[src/rtl/memory_game_pkg.sv]
// Shared constants, FSM state type and LFSR step for the sequence writer.
package memory_game_pkg;

    localparam int         DEPTH     = 10;
    localparam int         DATA_W    = 4;
    localparam int         ADDR_W    = 4;
    localparam logic [3:0] LFSR_SEED = 4'b1010;

    typedef enum logic [1:0] {
        IDLE  = 2'd0,
        WRITE = 2'd1,
        FILL  = 2'd2,
        FULL  = 2'd3
    } state_t;

    function automatic logic [3:0] lfsr_next(input logic [3:0] q);
        return {q[2:0], q[3] ^ q[2]};
    endfunction

endpackage

[src/rtl/btn_sync_edge.sv]
// Two-flop synchronizer for a raw button plus single-cycle rising-edge pulse.
module btn_sync_edge (
    input  logic clk,
    input  logic rst_n,
    input  logic btn,
    output logic rise
);

    // sync[0..1] resynchronize, sync[2] holds the previous synchronized level
    logic [2:0] sync;

    always_ff @(posedge clk or negedge rst_n) begin
        if (!rst_n) begin
            sync <= 3'b000;
        end else begin
            sync <= {sync[1:0], btn};
        end
    end

    assign rise = sync[1] & ~sync[2];

endmodule

[src/rtl/memory_seq_writer.sv]
// Writes a sequence of entries into BRAM, either one per btn0 press from the
// switches or auto-filled from an LFSR on btn1; btn1 in FULL clears the sequence.
//
// state | meaning
// IDLE  | waiting for a button edge
// WRITE | single manual write of the latched switch value
// FILL  | one LFSR entry written per cycle up to DEPTH-1
// FULL  | sequence complete; only btn1 (clear) is honoured
module memory_seq_writer #(
    parameter int         DEPTH     = memory_game_pkg::DEPTH,
    parameter int         DATA_W    = memory_game_pkg::DATA_W,
    parameter int         ADDR_W    = memory_game_pkg::ADDR_W,
    parameter logic [3:0] LFSR_SEED = memory_game_pkg::LFSR_SEED
) (
    input  logic              clk,
    input  logic              rst_n,
    input  logic [DATA_W-1:0] switches,
    input  logic              btn0,
    input  logic              btn1,
    output logic              bram_we,
    output logic [ADDR_W-1:0] bram_addr,
    output logic [DATA_W-1:0] bram_din,
    output logic [3:0]        seq_len,
    output logic              busy,
    output logic              done
);

    import memory_game_pkg::*;

    state_t            state, state_nxt;
    logic              rise0, rise1;
    logic [ADDR_W-1:0] wr_ptr;
    logic [3:0]        len_q;
    logic [DATA_W-1:0] entry_q;
    logic [3:0]        lfsr;
    logic              last_entry;

    btn_sync_edge u_sync_btn0 (
        .clk   (clk),
        .rst_n (rst_n),
        .btn   (btn0),
        .rise  (rise0)
    );

    btn_sync_edge u_sync_btn1 (
        .clk   (clk),
        .rst_n (rst_n),
        .btn   (btn1),
        .rise  (rise1)
    );

    assign last_entry = (wr_ptr == ADDR_W'(DEPTH - 1));

    always_ff @(posedge clk or negedge rst_n) begin
        if (!rst_n) begin
            state <= IDLE;
        end else begin
            state <= state_nxt;
        end
    end

    // btn0 wins over btn1 in IDLE; edges seen in WRITE/FILL are simply dropped
    always_comb begin
        state_nxt = state;
        unique case (state)
            IDLE:    if (rise0) state_nxt = WRITE;
                     else if (rise1) state_nxt = FILL;
            WRITE:   state_nxt = last_entry ? FULL : IDLE;
            FILL:    if (last_entry) state_nxt = FULL;
            FULL:    if (rise1) state_nxt = IDLE;
            default: state_nxt = IDLE;
        endcase
    end

    always_ff @(posedge clk or negedge rst_n) begin
        if (!rst_n) begin
            wr_ptr  <= '0;
            len_q   <= 4'd0;
            entry_q <= '0;
            lfsr    <= LFSR_SEED;
        end else begin
            if (state == IDLE && rise0) begin
                entry_q <= switches;
            end
            if (state == WRITE || state == FILL) begin
                wr_ptr <= wr_ptr + ADDR_W'(1);
                len_q  <= len_q + 4'd1;
            end
            if (state == FILL) begin
                lfsr <= lfsr_next(lfsr);
            end
            if (state == FULL && rise1) begin
                wr_ptr <= '0;
                len_q  <= 4'd0;
                lfsr   <= LFSR_SEED;
            end
        end
    end

    always_comb begin
        bram_din = '0;
        if (state == WRITE) begin
            bram_din = entry_q;
        end else if (state == FILL) begin
            bram_din = DATA_W'(lfsr);
        end
    end

    assign busy      = (state == WRITE) || (state == FILL);
    assign bram_we   = busy;
    assign done      = (state == FULL);
    assign bram_addr = wr_ptr;
    assign seq_len   = len_q;

endmodule

[config.mk]
export PLATFORM = asap7
export DESIGN_NAME = memory_seq_writer
export DESIGN_NICKNAME = d
export VERILOG_FILES = /design/src/rtl/memory_game_pkg.sv /design/src/rtl/btn_sync_edge.sv /design/src/rtl/memory_seq_writer.sv
export SDC_FILE = /design/constraint.sdc
export NUM_CORES = 1
export LEC_CHECK = 0
export BUFFER_PORTS_ARGS = -buffer_cell BUFx2_ASAP7_75t_R
export CORE_AREA = 0.5 0.5 6.8 7
export CORNER = TC
export DETAILED_ROUTE_END_ITERATION = 16
export DIE_AREA = 0 0 7.3 7.5
export GPL_TIMING_DRIVEN = 0
export PLACE_DENSITY = 0.69
export SYNTH_ARGS = -nofsm -noshare
export SYNTH_HDL_FRONTEND = slang
export SYNTH_SLANG_ARGS = --single-unit
[constraint.sdc]
# times in ps, capacitances in fF
create_clock -name clk -period 190 [get_ports clk]
set_input_delay 28.5 -clock clk [delete_from_list [all_inputs] [get_ports clk]]
set_output_delay 28.5 -clock clk [all_outputs]
set_load 1 [all_outputs]
==> results of run 1 <==
==> layout make-up <==
class / count / area [um2]
multi-input cells: 65 / 7.290
tie cells: 24 / 1.050
plain buffers: 4 / 0.5249
clock buffers: 3 / 0.2187
repair buffers: 60 / 5.322
flip-flops and latches: 24 / 9.098
fillers: 211 / 12.87
clock inverters: 1 / 0.07290
well taps: 46 / 1.341
inverters: 16 / 0.7727
==> flip-flops by register name (all words and copies together), names as in the netlist <==
register          cells
lfsr                  4
entry_q               4
seq_len               4
u_sync_btn0.sync      3
state                 2
u_sync_btn1.sync      3
bram_addr             4
==> worst min-delay path by stage <==
stage / start / to / slack (ps) / cells past startpoint
2_1_floorplan: rst_n / lfsr[1] / 2 / 0
3_3_place_gp: btn1 / u_sync_btn1.sync[0] / 34 / 1
3_5_place_dp: btn1 / u_sync_btn1.sync[0] / 34 / 1
4_1_cts: rst_n / u_sync_btn0.sync[0] / 2 / 2
5_1_grt: btn0 / u_sync_btn0.sync[0] / 0.9 / 3
6_report: rst_n / u_sync_btn0.sync[0] / 0.4 / 2
==> what timing repair did <==
item,in CTS,in global routing
pin swaps,11,12
endpoints found under the setup margin,31,32
cloned,0,1
setup buffers,18,11
gates resized for setup,21,17
endpoints found under the hold margin,28,0
hold buffers,9,0
==> Yosys cell counts, drive strengths merged <==
master / n
AND2: 6
AND3: 5
AND4: 2
AO21: 9
AO221: 3
AO32: 1
AOI21: 1
BUF: 4
DFFASRHQN: 24
INV: 16
NAND2: 7
NOR2: 9
OA21: 4
OAI21: 2
OAI22: 4
OR3: 4
OR4: 3
TIEHI: 1
XNOR2: 5
==> cell usage in the layout, fill, tap and decap left out, drive strengths merged <==
cell / count
BUF: 67
DFFASRHQN: 24
TIEHI: 24
INV: 17
AO21: 9
NOR2: 9
NAND2: 7
AND2: 6
AND3: 5
XNOR2: 5
OAI22: 4
OA21: 4
OR3: 4
AO221: 3
OR4: 3
AND4: 2
OAI21: 2
AOI21: 1
AO32: 1
==> kinds of logic (layout without fill, tap and decap cells) <==
| logic type | Yosys count | in the layout | synth area share (%) |
|---|---|---|---|
| AND/OR/NAND/NOR | 36 | 36 | 19.18 |
| AO/OA/AOI/OAI | 24 | 24 | 15.69 |
| flip-flops | 24 | 24 | 53.20 |
| buffers and inverters | 20 | 84 | 6.735 |
| XOR/XNOR | 5 | 5 | 4.945 |
| other | 1 | 24 | 0.2558 |
==> metrics by stage <==
step                util [%]  power, mW  hold WS [ps]  area, um2
floorplan                  -     0.5959         1.832      18.11
global placement       54.59     0.6832         34.03      21.05
detailed placement     54.59     0.6896         33.98      21.05
CTS                    63.02     0.8736         2.170      24.30
global route           66.62     0.9777        0.8655      25.69
finish                 66.62     0.9443        0.4317      25.69
==> report_power, final <==
part	internal (mW)	switching, mW	total, mW
sequential	0.223	0.0489	0.272
clock	0.0187	0.0480	0.0667
combinational	0.357	0.249	0.606
==> routing by layer <==
layer,global-route usage (%),vias to the layer above
M1,-,507
M2,17.85,714
M3,13.96,57
M4,1.520,20
M5,3.594,0
M6,0,0
M7,0,-
==> critical path: cells and delay by family (launching register included) <==
| kind | cells | cell delay [ps] |
|---|---|---|
| buffers and inverters | 4 | 74 |
| DFF | 1 | 69 |
| xor gates and xnor gates | 1 | 24 |
==> summary.txt, run 1 <==
Timing
  • Fin. Hold Viols: 0
  • Max Fclk: 4035 MHz
  • Worst Max-Slew Pin Slew: 106.0 ps
  • Final Cycle Share: 130.4%
  • Worst Skew: 5.210 ps
  • Slew headroom: 66.88%
  • Final-report max-slew violation count: 0
  • Fin Setup TNS: -913.7 ps
  • Final worst slack: -57.81 ps
  • RSZ-0062 raised after global routing: yes
  • Crit path time final: 247.8 ps
  • Final setup fails: 26

Power
  • Max VDD drop: 0.009176 V
  • P_leak: 19.34 nW
  • Power Dens Cells: 36760 nW/um2

Detailed routing
  • Starting DRC count in detailed routing: 49
  • M2 wire length: 119 um
  • Final ANT Viol Nets: 0
  • Vias: 1298
  • Drt wl/cell: 1.300 um
  • Final wirelength: 316 um
  • TritonRoute pass-1 iters: 3
  • DR WL M3: 165 um
  • Highest metal layer with signal wires: M5
  • M4 wire len: 15 um
  • Avg Vias per Cell: 5.342
  • DRC viols: 0

Clock network
  • Number of buffers created by CTS: 3
  • TritonCTS clock tree: built
  • H-Tree Depth: 1
  • Root buf cell: BUFx2
  • Clock buffer depth: 2
  • Clock Pin Slew Worst Setup and Hold Paths: 44 ps
  • # clock sinks: 24
  • Clock Latency Late Sink: 51 ps

Synthesis
  • Mean post-synth cell area: 0.1555 um2
  • Synth Warn #: 1
  • Post-synth top area cell: DFFASRHQNx1
  • Yosys top cell area share: 53.20%
  • Mapped Cells: 110
  • Sequential share of the synthesized area: 53.20%
  • Top post-synthesis cells by area: DFFASRHQNx1, AO21x1, NOR2x1
  • Count of different cell masters after synthesis: 23
  • Post-synthesis cell area: 17.10 um2
  • Synth Register Bits: 24

Setup path
  • Crit-path most repeated cell: BUFx3
  • Worst r2r src: state[0]
  • Required @ worst endpoint: 162 ps
  • Setup CP Type: reg -> out
  • Critical path origin: state[0]
  • Critical Path Start Type: flop
  • CP max stage delay: 69 ps
  • Reg-to-reg endpoint: seq_len[2]
  • Setup crit end: busy
  • R2R setup slack: -49 ps
  • CP max stage cell: DFFASRHQNx1
  • Worst EP arrival: 219 ps
  • Critical path, cell by cell: BUFx6f > XNOR2x1 > INVx2 > BUFx3 > BUFx3
  • Maximum fanout along the worst path: 5
  • R2r worst-path depth: 7
  • Setup crit end kind: output pin

Placement
  • Post-Place Cells: 201
  • GP Congestion: 0.4742
  • Pre-CTS setup slack: -32.00 ps
  • Port Buffers: 22
  • Post-DP HPWL: 200.2 um

Final layout
  • # diodes: 0
  • Layout Cells excl Fill: 243
  • Share of layout cells above drive strength 1: 46.70%
  • Area growth from synthesis to layout: 50.22%
  • Nets: 206

Global route
  • Global-route wire length before repair: 511 um
  • Grt ovf: 0
  • Largest net degree at the start of global routing: 25
  • Vias in the first global route: 1183
  • GR Util All Layers: 7.444%

Floorplanning
  • # rows: 23
  • Die Span Y: 7.500 um
  • Die Span X: 7.300 um
  • Initial Utilization: 44.35%
  • Core Area: 38.56 um2
  • Top Ports: 23
  • DIE AREA: 54.75 um2

Status
  • Run status: complete, but fails checks
  • Failing checks: negative setup slack

Job
  • Max-Cap Viols: 0

Worst hold path
  • Worst min-delay path class: in -> async
Note: power is estimated with default switching activity, not from simulation.
==> run 2, diff against run 1 <==
==> constraint.sdc (replaced) <==
# times in ps, capacitances in fF
create_clock -name clk -period 190 [get_ports clk]
set_input_delay 38 -clock clk [delete_from_list [all_inputs] [get_ports clk]]
set_output_delay 38 -clock clk [all_outputs]
set_load 1 [all_outputs]
==> summary.txt, run 2 (synthesized netlist as in run 1, its figures left out) <==
Worst hold path
  • Worst min-delay path class: in -> reg
  • Cell depth of the worst min-delay path: 2
  • Min-delay src: switches[3]

Status
  • Run status: complete, but fails checks
  • Failing checks: negative setup slack

Final layout
  • Most common cell after layout, fill and taps aside: BUFx3
  • # diodes: 0
  • Most frequent cells in the layout: BUFx3, DFFASRHQNx1, TIEHIx1, BUFx2, INVx1
  • Area growth from synthesis to layout: 47.91%
  • FILL cells: 198
  • Nets: 203
  • Final Instance Area: 25.30 um2
  • Post-route core utilization: 65.60%
  • Share of layout cells above drive strength 1: 45.88%

Global route
  • Largest net degree at the start of global routing: 25
  • Global-route wire length before repair: 522 um
  • Vias in the first global route: 1255
  • GR Util All Layers: 7.498%
  • Grt ovf: 0

Power
  • Power Dens Cells: 37350 nW/um2
  • Max VDD drop: 0.009340 V
  • Power Total: 0.9449 mW
  • P_leak: 18.65 nW

Setup path
  • Critical path, cell by cell: BUFx6f > XNOR2x1 > INVx2 > BUFx3 > BUFx6f
  • Buf/Inv on CP: 4
  • Worst EP arrival: 217 ps
  • R2R setup slack: -62 ps
  • R2r worst-path depth: 8
  • Setup CP Type: reg -> out
  • Setup crit end: busy
  • Reg-to-reg endpoint: seq_len[1]
  • CP max stage cell: DFFASRHQNx1
  • Critical path origin: state[1]
  • Largest delay contributor family on the critical path: buffers and inverters
  • Critical Path Start Type: flop
  • Worst r2r src: state[0]
  • Required @ worst endpoint: 152 ps
  • Crit-path most repeated cell: BUFx6f
  • Stages on worst setup path: 5
  • Setup crit end kind: output pin
  • Maximum fanout along the worst path: 6
  • CP max stage delay: 68 ps

Timing
  • Final worst slack: -64.86 ps
  • Final setup fails: 30
  • Fin. Hold Viols: 0
  • Final-report max-slew violation count: 0
  • RSZ-0062 raised after global routing: yes
  • Max Fclk: 3924 MHz
  • Slew headroom: 67.23%
  • Worst Max-Slew Pin Slew: 104.8 ps
  • Crit path time final: 254.9 ps
  • Fin Setup TNS: -1045 ps
  • Hold Slack: 0.6903 ps
  • Final Cycle Share: 134.1%
  • Worst Skew: 4.727 ps

Floorplanning
  • # rows: 23
  • DIE AREA: 54.75 um2
  • Initial Utilization: 44.35%
  • Core Area: 38.56 um2
  • Die Span X: 7.300 um
  • Die Span Y: 7.500 um
  • Top Ports: 23

Detailed routing
  • TritonRoute pass-1 iters: 2
  • Final wirelength: 313 um
  • Final ANT Viol Nets: 0
  • Starting DRC count in detailed routing: 50
  • Drt wl/cell: 1.304 um
  • Vias: 1288
  • DRC viols: 0
  • Avg Vias per Cell: 5.367

Clock network
  • Number of buffers created by CTS: 3
  • H-Tree Depth: 1
  • Clock Pin Slew Worst Setup and Hold Paths: 42 ps
  • # clock sinks: 24
  • Clock Latency Late Sink: 50 ps
  • TritonCTS clock tree: built
  • Root buf cell: BUFx2
  • Clock buffer depth: 2

Job
  • Max-Cap Viols: 0

Placement
  • Post-DP HPWL: 199.7 um
  • GP Congestion: 0.4745
  • Dpl cell area: 21.07 um2
  • Port Buffers: 22
[run 2: changes by cell type in the layout (fill, tap and decap cells not counted), sizes merged]
cell	change
INV	-1
BUF	-2
[run 2: layout make-up]
| class | instances | area, um2 | share of cell area [%] |
|---|---|---|---|
| multi-input cells | 65 | 7.115 | 28.13 |
| repair buffers | 57 | 4.972 | 19.65 |
| well taps | 46 | 1.341 | 5.303 |
| flip-flops and latches | 24 | 9.098 | 35.97 |
| inverters | 16 | 0.8019 | 3.170 |
| clock buffers | 4 | 0.3937 | 1.556 |
| tie cells | 24 | 1.050 | 4.150 |
| plain buffers | 4 | 0.5249 | 2.075 |
[run 2: how the worst min path moves through the flow]
stage | endpoint | slack (ps)
after floorplan | lfsr[1] | 11
after global placement | u_sync_btn1.sync[0] | 44
after detailed placement | u_sync_btn1.sync[0] | 43
after CTS | entry_q[1] | 0.9
after global routing | entry_q[3] | 0.005
final | entry_q[3] | 0.7
[run 2: power breakdown]
part | switching [mW] | internal (mW) | total, mW
logic | 0.245 | 0.349 | 0.594
clock network | 0.0460 | 0.0341 | 0.0801
registers | 0.0477 | 0.223 | 0.271
[run 2: through the flow]
| stage | std cells | setup WS [ps] |
|---|---|---|
| after detailed placement | 201 | -41.08 |
| after floorplan | 133 | -20.47 |
| final | 240 | -64.86 |
| after global routing | 240 | -72.11 |
| after CTS | 229 | -65.24 |
| after global placement | 201 | -40.86 |
[run 2: repair_timing]
item / 4_1_cts / 5_1_grt
hold buffers: 5 / 3
pin swaps: 6 / 9
setup endpoints to repair: 33 / 33
setup buffers: 19 / 8
endpoints found under the hold margin: 24 / 3
resized for setup: 21 / 6
[run 2: layer usage]
metal	track usage (%)	vias up	wire length (um)
M7	0	-	0
M6	0	0	0
M5	2.556	0	9
M4	1.600	19	16
M3	16.00	63	172
M2	16.37	705	114
M1	-	501	-
==> run 3, diff against run 2 <==
--- a/config.mk
+++ b/config.mk
@@ -6,10 +6,10 @@
 export NUM_CORES = 1
 export LEC_CHECK = 0
 export BUFFER_PORTS_ARGS = -buffer_cell BUFx2_ASAP7_75t_R
-export CORE_AREA = 0.5 0.5 6.8 7
+export CORE_AREA = 1 1 7.3 7.5
 export CORNER = TC
 export DETAILED_ROUTE_END_ITERATION = 16
-export DIE_AREA = 0 0 7.3 7.5
+export DIE_AREA = 0 0 8.3 8.5
 export GPL_TIMING_DRIVEN = 0
 export PLACE_DENSITY = 0.69
 export SYNTH_ARGS = -nofsm -noshare
==> summary.txt, run 3 (synthesized netlist as in run 1, its figures left out) <==
Global route
  • Global-route wire length before repair: 542 um
  • Grt ovf: 0
  • Vias in the first global route: 1251
  • GR Util All Layers: 6.093%
  • Largest net degree at the start of global routing: 25

Clock network
  • Clock buffer depth: 2
  • Clock Latency Late Sink: 48 ps
  • # clock sinks: 24
  • Root buf cell: BUFx2
  • TritonCTS clock tree: built
  • Clock Pin Slew Worst Setup and Hold Paths: 39 ps
  • H-Tree Depth: 1
  • Number of buffers created by CTS: 3

Detailed routing
  • Final ANT Viol Nets: 0
  • Starting DRC count in detailed routing: 37
  • M4 wire len: 17 um
  • TritonRoute pass-1 iters: 2
  • Drt wl/cell: 1.436 um
  • Vias: 1311
  • DRC viols: 0
  • Avg Vias per Cell: 5.555
  • Final wirelength: 339 um
  • DR WL M3: 183 um
  • M2 wire length: 120 um

Placement
  • Post-Place Cells: 201
  • Port Buffers: 22
  • Post-DP HPWL: 219.3 um
  • GP Congestion: 0.4725
  • Dpl cell area: 21.07 um2

Power
  • Power Total: 0.9391 mW
  • Max VDD drop: 0.009790 V
  • Power Dens Cells: 37750 nW/um2
  • P_leak: 18.12 nW

Setup path
  • Largest delay contributor family on the critical path: buffers and inverters
  • CP max stage cell: DFFASRHQNx1
  • Maximum fanout along the worst path: 7
  • Critical path, cell by cell: BUFx6f > XNOR2x1 > INVx2 > BUFx3 > BUFx3
  • Setup crit end kind: output pin
  • Buf/Inv on CP: 4
  • Required @ worst endpoint: 152 ps
  • CP max stage delay: 67 ps
  • Critical Path Start Type: flop
  • Worst EP arrival: 222 ps
  • Crit-path most repeated cell: BUFx3
  • Setup CP Type: reg -> out
  • Critical path origin: state[0]
  • Worst r2r src: state[0]

Status
  • Failing checks: negative setup slack
  • Run status: complete, but fails checks

Timing
  • Worst Skew: 4.518 ps
  • Final-report max-slew violation count: 0
  • Final setup fails: 30
  • Fin. Hold Viols: 0
  • Slew headroom: 66.08%
  • RSZ-0062 raised after global routing: yes
  • Max Fclk: 3850 MHz
  • Worst Max-Slew Pin Slew: 108.6 ps
  • Final worst slack: -69.76 ps
  • Final Cycle Share: 136.7%
  • Crit path time final: 259.8 ps

Job
  • Max-Cap Viols: 0

Final layout
  • Area growth from synthesis to layout: 45.44%
  • Share of layout cells above drive strength 1: 44.74%
  • Most common cell after layout, fill and taps aside: BUFx3
  • # diodes: 0
  • Layout Cells excl Fill: 236
  • Final Instance Area: 24.87 um2
  • Nets: 200
  • Most frequent cells in the layout: BUFx3, DFFASRHQNx1, TIEHIx1, BUFx2
  • FILL cells: 205

Floorplanning
  • Die Span X: 8.300 um
  • DIE AREA: 70.55 um2
  • Die Span Y: 8.500 um
  • Top Ports: 23
  • # rows: 23
  • Core Area: 38.90 um2
  • Initial Utilization: 43.97%

Worst hold path
  • Min-delay src: switches[0]
  • Worst min-delay path class: in -> reg
-- run 3: path summary, 6_finish.rpt --
| path | slack (ps) | cells after the start | endpoint |
|---|---|---|---|
| max in group asynchronous | 119 | 2 | lfsr[1] |
| min in group asynchronous | 12 | 2 | seq_len[1] |
| setup reg to reg | -51 | 6 | bram_addr[3] |
| setup / recovery | -70 | 5 | busy |
| hold reg to reg | 44 | 1 | u_sync_btn1.sync[1] |
| hold / removal | 3 | 2 | entry_q[0] |
-- run 3: worst register-to-register path: stages, from the launching register on --
cell and delay, ps:
DFFASRHQNx1 67, BUFx6f 26, XNOR2x1 27, BUFx3 25, OR4x1 42, XNOR2x1 18, AND2x4 21
-- run 3: metal layers --
| layer | vias up | share of wire [%] | GRT usage (%) |
|---|---|---|---|
| M5 | 0 | 5.3 | 2.755 |
| M3 | 60 | 54 | 13.54 |
| M7 | - | 0 | 0 |
| M2 | 732 | 35 | 11.74 |
| M6 | 0 | 0 | 0 |
| M4 | 24 | 5.0 | 1.668 |
| M1 | 495 | - | - |
-- run 3: metrics by stage --
stage | worst slack (ps) | TNS (ps) | hold WS (ps) | utilization, %
after CTS | -69.17 | -809.9 | 2.786 | 61.84
after floorplan | -20.47 | -135.5 | 11.33 | -
after detailed placement | -41.24 | -410.7 | 43.48 | 54.16
after global placement | -39.80 | -385.9 | 43.52 | 54.16
after global routing | -77.18 | -1137 | 1.105 | 63.94
final | -69.76 | -941.9 | 2.860 | 63.94
-- run 3: timing repair --
action                                 in CTS  in global routing
setup buffers                              19                  8
endpoints found under the hold margin       8                  1
gates cloned                                0                  1
pin swaps                                   7                  3
hold buffers                                5                  1
setup endpoints to repair                  33                 33
gates resized for setup                    29                  6
-- run 3: area by class of cell --
| cell class | instances | area (um2) | share of cell area, % |
|---|---|---|---|
| multi-input combinational | 65 | 7.057 | 28.37 |
| sequential | 24 | 9.098 | 36.58 |
| inverter | 16 | 0.8019 | 3.224 |
| buffer | 4 | 0.5249 | 2.110 |
| clock buffer | 3 | 0.2187 | 0.8792 |
| timing repair buffer | 54 | 4.782 | 19.23 |
| tie | 24 | 1.050 | 4.220 |
| tap | 46 | 1.341 | 5.393 |
-- run 3: power breakdown --
group          internal [mW]  switching, mW
clock                 0.0166         0.0421
sequential             0.223         0.0486
combinational          0.354          0.254
total                  0.594          0.345
